$ cat config.mk
export PLATFORM = ihp-sg13g2
export DESIGN_NAME = datapath_exerciser
export DESIGN_NICKNAME = d
export VERILOG_FILES = /design/src/rtl/datapath_exerciser.sv
export SDC_FILE = /design/constraint.sdc
export NUM_CORES = 1
export LEC_CHECK = 0
export ABC_AREA = 1
export BUFFER_PORTS_ARGS = -buffer_cell sg13g2_buf_2
export CAP_MARGIN = 20
export CORE_ASPECT_RATIO = 0.7
export CORE_MARGIN = 20
export CORE_UTILIZATION = 50
export CTS_CLUSTER_DIAMETER = 30
export CTS_CLUSTER_SIZE = 6
export DETAILED_ROUTE_END_ITERATION = 12
export MAX_ROUTING_LAYER = Metal4
export PLACE_DENSITY = 0.81
export SLEW_MARGIN = 20
export SYNTH_ARGS = -nofsm -noshare
export SYNTH_HDL_FRONTEND = slang
export SYNTH_SLANG_ARGS = --single-unit
$ cat constraint.sdc
create_clock -name clock_i -period 4.6 [get_ports clock_i]
set_input_delay 0.23 -clock clock_i [delete_from_list [all_inputs] [get_ports clock_i]]
set_output_delay 0.23 -clock clock_i [all_outputs]
set_load 0.02 [all_outputs]
$ cat src/rtl/datapath_exerciser.sv
// Register-file/ALU exerciser: a FIFO of control words executed by a LOAD/EXEC/WB sequencer.
// Build option: define DATAPATH_EXERCISER_R0_ZERO_EN to hardwire R0 to zero.
//
// state | meaning
// IDLE  | waiting for step or run with a non-empty queue
// LOAD  | pop the queue head into cur_cw
// EXEC  | read operands, evaluate the ALU, register buses and status
// WB    | write back, count the retired word, chain to LOAD while running
module datapath_exerciser #(
  parameter int WIDTH      = 16,
  parameter int REG_COUNT  = 8,
  parameter int FIFO_DEPTH = 4,
  localparam int AW        = $clog2(REG_COUNT),
  localparam int CWW       = 6 + 3 * AW
) (
  input  logic                       clock_i,
  input  logic                       reset_ni,
  input  logic [CWW-1:0]             cw_in_i,
  input  logic                       cw_push_i,
  input  logic                       step_i,
  input  logic                       run_i,
  output logic                       cw_full_o,
  output logic                       cw_empty_o,
  output logic                       cw_overflow_o,
  output logic                       busy_o,
  output logic [CWW-1:0]             cur_cw_o,
  output logic [WIDTH-1:0]           a_bus_o,
  output logic [WIDTH-1:0]           b_bus_o,
  output logic [WIDTH-1:0]           f_bus_o,
  output logic [3:0]                 status_o,
  output logic [REG_COUNT*WIDTH-1:0] regs_flat_o,
  output logic [15:0]                retired_o
);

  localparam int FW = $clog2(FIFO_DEPTH);

  typedef enum logic [1:0] {S_IDLE, S_LOAD, S_EXEC, S_WB} state_t;

  state_t state_q, state_d;
  logic   pop, exec_en, wb_en;

  logic [CWW-1:0] fifo_q [FIFO_DEPTH];
  logic [FW-1:0]  wr_ptr_q, rd_ptr_q;
  logic [FW:0]    count_q, count_d;
  logic           full_q, empty_q, ovf_q;
  logic           push_ok;

  logic [WIDTH-1:0] regs_q [REG_COUNT];
  logic [CWW-1:0]   cur_cw_q;
  logic [WIDTH-1:0] a_bus_q, b_bus_q, f_bus_q;
  logic [3:0]       status_q;
  logic [15:0]      retired_q;

  logic [4:0]    fs;
  logic          wr;
  logic [AW-1:0] da, sa, sb;
  logic          wr_en;

  logic [WIDTH-1:0] op_a, op_b, add_b, alu_f;
  logic [WIDTH:0]   sum;
  logic             add_en, add_cin, alu_c, alu_v;

  assign fs = cur_cw_q[CWW-1 -: 5];
  assign wr = cur_cw_q[3*AW];
  assign da = cur_cw_q[3*AW-1 -: AW];
  assign sa = cur_cw_q[2*AW-1 -: AW];
  assign sb = cur_cw_q[AW-1:0];

  always_comb begin
    state_d = state_q;
    pop     = 1'b0;
    exec_en = 1'b0;
    wb_en   = 1'b0;
    unique case (state_q)
      S_IDLE: if ((step_i || run_i) && !empty_q) state_d = S_LOAD;
      S_LOAD: begin
        pop     = 1'b1;
        state_d = S_EXEC;
      end
      S_EXEC: begin
        exec_en = 1'b1;
        state_d = S_WB;
      end
      S_WB: begin
        wb_en   = 1'b1;
        state_d = (run_i && !empty_q) ? S_LOAD : S_IDLE;
      end
      default: state_d = S_IDLE;
    endcase
  end

  always_ff @(posedge clock_i or negedge reset_ni) begin
    if (!reset_ni) state_q <= S_IDLE;
    else           state_q <= state_d;
  end

  // A full queue still accepts a push on the edge that pops its head.
  assign push_ok = cw_push_i && (!full_q || pop);

  always_comb begin
    count_d = count_q;
    if (push_ok && !pop)      count_d = count_q + (FW+1)'(1);
    else if (!push_ok && pop) count_d = count_q - (FW+1)'(1);
  end

  always_ff @(posedge clock_i or negedge reset_ni) begin
    if (!reset_ni) begin
      for (int i = 0; i < FIFO_DEPTH; i++) fifo_q[i] <= '0;
      wr_ptr_q <= '0;
      rd_ptr_q <= '0;
      count_q  <= '0;
      full_q   <= 1'b0;
      empty_q  <= 1'b1;
      ovf_q    <= 1'b0;
    end else begin
      if (push_ok) begin
        fifo_q[wr_ptr_q] <= cw_in_i;
        wr_ptr_q         <= wr_ptr_q + FW'(1);
      end
      if (pop) rd_ptr_q <= rd_ptr_q + FW'(1);
      if (cw_push_i && !push_ok) ovf_q <= 1'b1;
      count_q <= count_d;
      full_q  <= (count_d == (FW+1)'(FIFO_DEPTH));
      empty_q <= (count_d == '0);
    end
  end

  assign op_a = regs_q[sa];
  assign op_b = regs_q[sb];

  always_comb begin
    alu_f   = op_b;
    alu_c   = 1'b0;
    alu_v   = 1'b0;
    add_en  = 1'b0;
    add_b   = '0;
    add_cin = 1'b0;
    case (fs)
      5'd0:  alu_f = op_a;
      5'd1:  begin add_en = 1'b1; add_cin = 1'b1; end
      5'd2:  begin add_en = 1'b1; add_b = op_b; end
      5'd3:  begin add_en = 1'b1; add_b = ~op_b; add_cin = 1'b1; end
      5'd4:  alu_f = op_a & op_b;
      5'd5:  alu_f = op_a | op_b;
      5'd6:  alu_f = op_a ^ op_b;
      5'd7:  alu_f = ~op_a;
      5'd8:  begin alu_f = {op_b[WIDTH-2:0], 1'b0}; alu_c = op_b[WIDTH-1]; end
      5'd9:  begin alu_f = {1'b0, op_b[WIDTH-1:1]}; alu_c = op_b[0]; end
      5'd31: alu_f = WIDTH'({sa, sb});
      default: alu_f = op_b;
    endcase
    sum = {1'b0, op_a} + {1'b0, add_b} + {{WIDTH{1'b0}}, add_cin};
    if (add_en) begin
      alu_f = sum[WIDTH-1:0];
      alu_c = sum[WIDTH];
      alu_v = (op_a[WIDTH-1] == add_b[WIDTH-1]) && (sum[WIDTH-1] != op_a[WIDTH-1]);
    end
  end

`ifdef DATAPATH_EXERCISER_R0_ZERO_EN
  assign wr_en = wb_en && wr && (da != '0);
`else
  assign wr_en = wb_en && wr;
`endif

  always_ff @(posedge clock_i or negedge reset_ni) begin
    if (!reset_ni) begin
      for (int i = 0; i < REG_COUNT; i++) regs_q[i] <= '0;
      cur_cw_q  <= '0;
      a_bus_q   <= '0;
      b_bus_q   <= '0;
      f_bus_q   <= '0;
      status_q  <= '0;
      retired_q <= '0;
    end else begin
      if (pop) cur_cw_q <= fifo_q[rd_ptr_q];
      if (exec_en) begin
        a_bus_q  <= op_a;
        b_bus_q  <= op_b;
        f_bus_q  <= alu_f;
        status_q <= {alu_v, alu_c, alu_f[WIDTH-1], (alu_f == '0)};
      end
      if (wr_en) regs_q[da] <= f_bus_q;
      if (wb_en) retired_q <= retired_q + 16'd1;
    end
  end

  always_comb begin
    regs_flat_o = '0;
    for (int i = 0; i < REG_COUNT; i++) regs_flat_o[i*WIDTH +: WIDTH] = regs_q[i];
  end

  assign cw_full_o     = full_q;
  assign cw_empty_o    = empty_q;
  assign cw_overflow_o = ovf_q;
  assign busy_o        = (state_q != S_IDLE);
  assign cur_cw_o      = cur_cw_q;
  assign a_bus_o       = a_bus_q;
  assign b_bus_o       = b_bus_q;
  assign f_bus_o       = f_bus_q;
  assign status_o      = status_q;
  assign retired_o     = retired_q;

endmodule

$ cat ihp-sg13g2_excerpts/config.mk
# Some lines of ihp-sg13g2/config.mk
# A value set with ?= is a default, which the design's own settings replace.
export DONT_USE_CELLS += \
sg13g2_lgcp_1 \
sg13g2_sighold \
sg13g2_slgcp_1 \
sg13g2_dfrbp_2
export MIN_ROUTING_LAYER    ?= Metal2
export MAX_ROUTING_LAYER    ?= Metal5
$ cat ihp-sg13g2_excerpts/tech.lef
# Some lines of ihp-sg13g2/lef/sg13g2_tech.lef
LAYER Metal1
  TYPE ROUTING ;
  DIRECTION HORIZONTAL ;
  PITCH 0.42 ;
  WIDTH 0.16 ;
END Metal1
LAYER Metal2
  TYPE ROUTING ;
  DIRECTION VERTICAL ;
  PITCH 0.48 ;
  WIDTH 0.20 ;
END Metal2
LAYER Metal3
  TYPE ROUTING ;
  DIRECTION HORIZONTAL ;
  PITCH 0.42 ;
  WIDTH 0.20 ;
END Metal3
LAYER Metal4
  TYPE ROUTING ;
  DIRECTION VERTICAL ;
  PITCH 0.48 ;
  WIDTH 0.20 ;
END Metal4
LAYER Metal5
  TYPE ROUTING ;
  DIRECTION HORIZONTAL ;
  PITCH 0.42 ;
  WIDTH 0.20 ;
END Metal5
# Some lines of ihp-sg13g2/lef/sg13g2_stdcell.lef
SITE CoreSite
  CLASS CORE ;
  SIZE 0.48 BY 3.78 ;
END CoreSite
$ cat ihp-sg13g2_excerpts/setRC.tcl
# Some lines of ihp-sg13g2/setRC.tcl
# kohm/um and pF/um, for estimates until the routed wires are extracted.
set_layer_rc -layer Metal2 -resistance 2.53519E-03 -capacitance 1.69121E-04
set_layer_rc -layer Metal3 -resistance 1.54329E-03 -capacitance 1.82832E-04
set_layer_rc -layer Metal4 -resistance 6.31424E-04 -capacitance 1.66454E-04
set_layer_rc -layer Metal5 -resistance 6.84051E-04 -capacitance 8.57431E-05
set_wire_rc -signal -resistance 2.07259E-03 -capacitance 1.73072E-04
set_wire_rc -clock -resistance 2.48603E-03 -capacitance 1.44812E-04
$ cat ihp-sg13g2_excerpts/cells.lib
/* An excerpt, not the whole library; the values are those that the flow read. Cells: for some kinds
   of gate, the type with the most total area after synthesis. Some cells of the worst setup path
   after layout are included. Some of that path's arcs have their delay table, with only the index
   points near the path's slews and loads. Other cells, attributes and tables are omitted. */
/* ihp-sg13g2/lib/sg13g2_stdcell_typ_1p20V_25C.lib */
library (sg13g2_stdcell_typ_1p20V_25C) {
  delay_model : table_lookup;
  capacitive_load_unit (1,pf);
  leakage_power_unit : "1pW";
  time_unit : "1ns";
  voltage_unit : "1V";
  nom_temperature : 25;
  nom_voltage : 1.2;
  operating_conditions (sg13g2_stdcell_typ_1p20V_25C) {
    process : 1;
    temperature : 25;
    voltage : 1.2;
  }
  lu_table_template (TIMING_DELAY_7x7ds1) {
    variable_1 : input_net_transition;
    variable_2 : total_output_net_capacitance;
  }
  cell (sg13g2_a21oi_1) {
    area : 9.072;
    cell_leakage_power : 114.477;
    pin (Y) {
      direction : "output";
      function : "!((A1*A2)+B1)";
    }
    pin (A1) {
      direction : "input";
      capacitance : 0.00301392;
    }
    pin (A2) {
      direction : "input";
      capacitance : 0.00304949;
    }
    pin (B1) {
      direction : "input";
      capacitance : 0.00287829;
    }
  }
  cell (sg13g2_dfrbpq_1) {
    area : 48.9888;
    cell_leakage_power : 510.516;
    pin (Q) {
      direction : "output";
      function : "IQ";
      timing () {
        related_pin : "CLK";
        timing_sense : non_unate;
        timing_type : rising_edge;
        cell_rise (TIMING_DELAY_7x7ds1) {
          index_1 ("0.0186, 0.0966");
          index_2 ("0.0234, 0.039, 0.0648");
          values ( \
            "0.221556, 0.264872, 0.336742", \
            "0.259702, 0.303134, 0.374646" \
          );
        }
      }
    }
    pin (CLK) {
      direction : "input";
      capacitance : 0.00276968;
    }
    pin (D) {
      direction : "input";
      capacitance : 0.00141962;
    }
    pin (RESET_B) {
      direction : "input";
      capacitance : 0.00508666;
    }
    ff (IQ,IQN) {
      clear : "RESET_B'";
      clocked_on : "CLK";
      next_state : "D";
    }
  }
  cell (sg13g2_inv_1) {
    area : 5.4432;
    cell_leakage_power : 63.0032;
    pin (Y) {
      direction : "output";
      function : "!(A)";
    }
    pin (A) {
      direction : "input";
      capacitance : 0.00286745;
    }
  }
  cell (sg13g2_nand2_1) {
    area : 7.2576;
    cell_leakage_power : 81.2456;
    pin (Y) {
      direction : "output";
      function : "!(A*B)";
      timing () {
        related_pin : "B";
        timing_sense : negative_unate;
        timing_type : combinational;
        cell_fall (TIMING_DELAY_7x7ds1) {
          index_1 ("0.0186, 0.0966, 0.174");
          index_2 ("0.001, 0.0234");
          values ( \
            "0.0350609, 0.128175", \
            "0.0596944, 0.16506", \
            "0.0739712, 0.196359" \
          );
        }
      }
    }
    pin (A) {
      direction : "input";
      capacitance : 0.00288593;
    }
    pin (B) {
      direction : "input";
      capacitance : 0.00297812;
    }
  }
  cell (sg13g2_nor2b_1) {
    area : 9.072;
    pin (Y) {
      direction : "output";
      function : "!(A+!B_N)";
      timing () {
        related_pin : "B_N";
        timing_sense : positive_unate;
        timing_type : combinational;
        cell_rise (TIMING_DELAY_7x7ds1) {
          index_1 ("0.0186, 0.0966");
          index_2 ("0.001, 0.0234");
          values ( \
            "0.0718906, 0.203199", \
            "0.105429, 0.236985" \
          );
        }
      }
    }
    pin (A) {
      direction : "input";
      capacitance : 0.00292348;
    }
    pin (B_N) {
      direction : "input";
      capacitance : 0.00226593;
    }
  }
  cell (sg13g2_o21ai_1) {
    area : 9.072;
    cell_leakage_power : 126.64;
    pin (Y) {
      direction : "output";
      function : "!((A1+A2)*B1)";
      timing () {
        related_pin : "A1";
        timing_sense : negative_unate;
        timing_type : combinational;
        cell_fall (TIMING_DELAY_7x7ds1) {
          index_1 ("0.0966, 0.174");
          index_2 ("0.001, 0.0234, 0.039");
          values ( \
            "0.0732122, 0.176555, 0.241735", \
            "0.089886, 0.206298, 0.274053" \
          );
        }
      }
    }
    pin (A1) {
      direction : "input";
      capacitance : 0.00337155;
    }
    pin (A2) {
      direction : "input";
      capacitance : 0.0033406;
    }
    pin (B1) {
      direction : "input";
      capacitance : 0.00320963;
    }
  }
  cell (sg13g2_xor2_1) {
    area : 14.5152;
    pin (X) {
      direction : "output";
      function : "(A^B)";
      timing () {
        related_pin : "B";
        timing_sense : non_unate;
        timing_type : combinational;
        cell_rise (TIMING_DELAY_7x7ds1) {
          index_1 ("0.0186, 0.0966");
          index_2 ("0.001, 0.0234");
          values ( \
            "0.0503842, 0.183117", \
            "0.0767082, 0.215298" \
          );
        }
      }
    }
    pin (A) {
      direction : "input";
      capacitance : 0.00574527;
    }
    pin (B) {
      direction : "input";
      capacitance : 0.00513561;
    }
  }
}
=== The excerpt's cells in the synthesized netlist ===
{| class="wikitable"
|+ Cells by type
! cell !! count !! total area (um^2)
|-
| dfrbpq_1 || 282 || 13,814.8
|-
| o21ai_1 || 438 || 3,973.5
|-
| nand2_1 || 373 || 2,707.1
|-
| a21oi_1 || 211 || 1,914.2
|-
| inv_1 || 183 || 996.1
|-
| nor2b_1 || 18 || 163.3
|-
| xor2_1 || 9 || 130.6
|-
| other types (25) || 492 || 4,569.8
|-
| all cells || 2,006 || 28,269.5
|}

=== Slew, load and delay along the final worst setup path ===
Extracted parasitics: loads include the wires, and delays are computed at the effective capacitance, not at the whole load.

* Kind: reg2reg
* Clock arrival at the launching flip-flop: 0.3124 ns

{| class="wikitable"
|+ Arc by arc
! cell !! arc !! edges !! input wire delay (ns) !! slew at the input (ns) !! fanout !! load capacitance (pF) !! arc delay (ns)
|-
| dfrbpq_1 || CLK -> Q || rise -> rise || 0.0000 || 0.0219 || 7 || 0.0386 || 0.2650
|-
| buf_1 || A -> X || rise -> rise || 0.0004 || 0.1613 || 8 || 0.0348 || 0.1989
|-
| buf_1 || A -> X || rise -> rise || 0.0006 || 0.1479 || 5 || 0.0209 || 0.1560
|-
| buf_1 || A -> X || rise -> rise || 0.0002 || 0.0938 || 8 || 0.0424 || 0.2005
|-
| buf_1 || A -> X || rise -> rise || 0.0007 || 0.1776 || 8 || 0.0347 || 0.2027
|-
| buf_1 || A -> X || rise -> rise || 0.0006 || 0.1474 || 8 || 0.0380 || 0.2039
|-
| buf_1 || A -> X || rise -> rise || 0.0004 || 0.1604 || 8 || 0.0364 || 0.2031
|-
| a21oi_1 || A2 -> Y || rise -> fall || 0.0001 || 0.1540 || 1 || 0.0041 || 0.1020
|-
| o21ai_1 || B1 -> Y || fall -> rise || 0.0000 || 0.0587 || 1 || 0.0067 || 0.0606
|-
| nand3_1 || B -> Y || rise -> fall || 0.0001 || 0.1053 || 1 || 0.0046 || 0.1044
|-
| nand2_1 || B -> Y || fall -> rise || 0.0000 || 0.0738 || 6 || 0.0375 || 0.1601
|-
| o21ai_1 || A1 -> Y || rise -> fall || 0.0010 || 0.1636 || 2 || 0.0076 || 0.1215
|-
| [3 not listed] || -- || -- || -- || -- || -- || -- || --
|-
| nand2_2 || A -> Y || fall -> rise || 0.0001 || 0.1078 || 2 || 0.0115 || 0.0617
|-
| nand2_1 || A -> Y || rise -> fall || 0.0001 || 0.0479 || 1 || 0.0070 || 0.0658
|-
| xor2_1 || B -> X || fall -> rise || 0.0000 || 0.0576 || 1 || 0.0070 || 0.0999
|-
| a22oi_1 || B2 -> Y || rise -> fall || 0.0001 || 0.0881 || 2 || 0.0108 || 0.1045
|-
| nor2_1 || A -> Y || fall -> rise || 0.0001 || 0.0972 || 1 || 0.0071 || 0.1033
|-
| nand2_1 || B -> Y || rise -> fall || 0.0001 || 0.0803 || 1 || 0.0036 || 0.0665
|-
| nor2_1 || B -> Y || fall -> rise || 0.0000 || 0.0388 || 1 || 0.0086 || 0.0872
|-
| nand2_1 || B -> Y || rise -> fall || 0.0001 || 0.0885 || 1 || 0.0046 || 0.0737
|-
| nor2_1 || B -> Y || fall -> rise || 0.0000 || 0.0440 || 1 || 0.0038 || 0.0600
|-
| nor2b_1 || B_N -> Y || rise -> rise || 0.0000 || 0.0531 || 1 || 0.0067 || 0.1202
|-
| nand2_2 || A -> Y || rise -> fall || 0.0001 || 0.0772 || 1 || 0.0081 || 0.0615
|-
| nand2_2 || A -> Y || fall -> rise || 0.0001 || 0.0452 || 1 || 0.0033 || 0.0305
|}

* Arrival: 3.6118 ns
* Required time: 4.7935 ns
* Slack: 1.1817 ns

==> metrics.md <==
| Metric | Value |
|---|---|
| Power per standard cell area | `roughly 420 nW/um^2` |
| Final core utilization | `64.6%` |
| TAP cells | `0` |
| Metal2 wire length | `36,700 microns` |
| Fillers | `around 2,600` |
| Tot GR Track Use | `roughly 18%` |
| Number of DRC markers in iteration 0 | `1,482` |
| Max-cap violations | `0` |
| Flops & latches, synth | `282` |
| Final total power | `14.8 mW` |
| CP arrival | `3.61 ns` |
| Vias in the first global route | `15,700` |
| WL final | `between 70,000 and 80,000 microns` |
| Clk slew on worst S/H paths | `approximately 0.020 ns` |
| Metal4 routed WL | `6530 microns` |
| WL Metal3 | `about 36,000 microns` |
| Area growth, synth to finish | `25.1%` |
| Critical Path Start Type | `flip-flop` |
| Largest net degree at the start of global routing | `17` |
| DP Area | `30,500 sq um` |
| R2R setup slack | `between 1 and 1.5 ns` |
| Layout Nets | `~2,400` |
| CP max-delay cell | `dfrbpq_1` |
| Fmax | `around 290 MHz` |
| Gpl congestion | `between 0.7 and 0.8` |
| Final TNS setup | `0 ns` |
| Post-CTS Setup Repair Bufs | `0` |
| Worst r2r dst | `status_o[0]$_DFFE_PN0P_` |
| DRT antenna net count | `0` |
| Slowest stage delay, CP | `0.26 ns` |
| First-pass GRT wire length | `~120,000 microns` |
| Seq pwr share | `35.6%` |
| Mapped Nets | `2,026` |
| Port Buffers | `234` |
| Floorplan row count | `a little over 50` |
| Leading cell type in the layout, fill and taps excluded | `o21ai_1` |
| Final number of setup-violating endpoints | `0` |
| Core ar. | `54,700 sq um` |
| Clock power share | `29.5%` |
| Chip width | `324 microns` |
| Critical path type | `reg2reg` |
| Synthesis warning total | `1` |
| Mapped Area | `28,300 sq um` |
| Initial core utilization | `51.7%` |
| CP delay by family, top | `simple AND/OR/NAND/NOR gates` |
| Maximum VDD drop | `15.2 mV` |
| DRC errors left | `0` |
| CTS Root Buffer Type | `buf_16` |
| Critical Path Most Common Cell | `buf_1` |
| Routed len/inst | `32.4 microns` |
| Max-fanout violation count | `1` |
| Worst Skew | `0.00865 ns` |
| CTS sink cnt | `282` |
| Fin crit share | `around 74%` |
| Switch Pwr | `~5.3 mW` |
| CTS Buffer Depth | `3` |
| Initial antenna violation count | `0` |
| WHS | `approximately 0.12 ns` |
| Final hold vios | `0` |
| Die ar. | `77,500 sq um` |
| Syn avg cell area | `between 10 and 15 sq um` |
| Vias | `16,600` |
| Crit path from | `cur_cw_o[2]$_DFFE_PN0P_` |
| IO Count | `235` |
| Worst Hold Class | `in2reg` |
| Crit path capture type | `flip-flop` |
| RR Startpoint | `cur_cw_o[2]$_DFFE_PN0P_` |
| Worst path depth | `26` |
| CP max FO | `8` |
| Post-route cell area | `35,400 sq um` |
| Seq/Total Area, Yosys | `48.9%` |
| Share of layout cells above drive strength 1 | `16.5%` |
| Max-slew violation total from the final report | `0` |
| Die height | `~240 microns` |
| Post-layout min period | `3.42 ns` |
| Yosys cell types | `32` |
| Gate Count Post-Synth | `2,006` |
| H-tree depth | `4` |
| Relative slew slack | `80.7%` |
| Cell internal pwr | `9.49 mW` |
| Failing checks | `max-fanout violations` |
| RSZ-0062 raised after global routing | `no` |
| CTS tree | `built` |
| # diodes | `0` |
| Via density per instance | `6.81` |
| TritonRoute pass-1 iters | `6` |
| Reg2reg path depth | `26` |
| Clock latency on the worst-skew pair | `between 0.3 and 0.4 ns` |
| Cts bufs inserted | `84` |
| Buf/Inv on CP | `6` |
| Most frequent cells in the layout | `438 x o21ai_1, 373 x nand2_1, 282 x dfrbpq_1` |
| Critical path endpoint | `status_o[0]$_DFFE_PN0P_` |
| Worst-Margin Slew | `0.483 ns` |
| Sw Share | `35.8%` |
| Status | `complete, but fails checks` |
| Final HPWL DP | `60,000 microns` |
| Pleak | `1500 nW` |
| Number of hold buffers added after CTS | `0` |
| CP required | `4.79 ns` |
| Grt total ovfl | `0` |
| Combinational share of power | `34.8%` |
| CTS resizes | `0` |
## synthesized netlist by cell type
cell / instances / area, sq um
a21o_1: 2 / 25.4
a21oi_1: 211 / 1910
a21oi_2: 3 / 43.5
a221oi_1: 7 / 102
a22oi_1: 18 / 195
and2_1: 1 / 9.07
and3_1: 1 / 12.7
buf_1: 105 / 762
buf_2: 26 / 236
buf_4: 14 / 203
buf_8: 10 / 236
dfrbpq_1: 282 / 13800
inv_1: 183 / 996
inv_2: 8 / 58.1
inv_4: 4 / 43.5
mux2_1: 2 / 36.3
nand2_1: 373 / 2710
nand2_2: 17 / 185
nand2b_1: 7 / 63.5
nand3_1: 102 / 925
nand3b_1: 2 / 25.4
nand4_1: 5 / 54.4
nor2_1: 119 / 864
nor2_2: 5 / 54.4
nor2b_1: 18 / 163
nor3_1: 9 / 81.6
nor4_1: 5 / 54.4
nor4_2: 2 / 43.5
o21ai_1: 438 / 3970
or2_1: 1 / 9.07
xnor2_1: 17 / 247
xor2_1: 9 / 131
## layout make-up
type | count | area (sq um) | area share (%)
clock buffers | 104 | 4570 | 12.9
clock inverters | 37 | 265 | 0.749
inverters | 195 | 1100 | 3.10
multi-input cells | 1374 | 11900 | 33.7
flip-flops and latches | 282 | 13800 | 39.1
repair buffers | 450 | 3690 | 10.4
## worst min-delay path: cells and delay by family
kind,cells,cell delay [ns]
simple gates,1,0.04
compound gates,1,0.06
buf+inv,1,0.06
## logic make-up after synthesis
kind of cell | after synthesis | synth area share (%)
compound gates | 679 | 22.1
simple gates | 667 | 18.6
buf+inv | 350 | 8.97
flops | 282 | 48.9
xor+xnor | 26 | 1.33
mux | 2 | 0.128
## flip-flops by register name, indices dropped and copies added, names as in the netlist
signal         flops
cur_cw_o          15
cw_empty_o         1
status_o           4
cw_overflow_o      1
fifo_q            60
wr_ptr_q           2
retired_o         16
state_q            2
count_q            3
cw_full_o          1
f_bus_o           15
regs_flat_o      128
rd_ptr_q           2
b_bus_o           16
a_bus_o           16
## stage by stage
| stage | setup WS [ns] | instances |
|---|---|---|
| after floorplan | 2.16 | 2006 |
| after global placement | 1.51 | 2301 |
| after detailed placement | 1.37 | 2301 |
| after CTS | 1.33 | 2442 |
| after global routing | 0.985 | 2442 |
| final | 1.18 | 2442 |
## power by group through the flow
| stage | clock (mW) | sequential, mW | combinational (mW) |
|---|---|---|---|
| final | 4.37 | 5.27 | 5.15 |
| after global placement | 0 | 5.25 | 4.78 |
| after global routing | 4.47 | 5.35 | 5.61 |
| after detailed placement | 0 | 5.27 | 4.96 |
| after CTS | 4.35 | 5.26 | 5.04 |
| after floorplan | 0 | 5.40 | 3.10 |
## worst min path at each step
stage	start	to	cells after the start
after CTS	run_i	state_q[0]$_DFFE_PN0P_	3
after global placement	rd_ptr_q[1]$_DFFE_PN0P_	rd_ptr_q[1]$_DFFE_PN0P_	1
final	run_i	state_q[0]$_DFFE_PN0P_	3
after floorplan	rd_ptr_q[1]$_DFFE_PN0P_	rd_ptr_q[1]$_DFFE_PN0P_	1
after detailed placement	retired_o[15]$_DFFE_PN0P_	retired_o[15]$_DFFE_PN0P_	1
after global routing	run_i	state_q[0]$_DFFE_PN0P_	3
## routing by layer
layer	up-vias	global-route usage, %	share of wire [%]
Metal3	1088	20.7	45
Metal2	7842	31.3	46
Metal4	0	0.836	8.3
Metal1	7696	-	-
Metal5	-	-	0
Note: power is estimated with default switching activity, not from simulation.
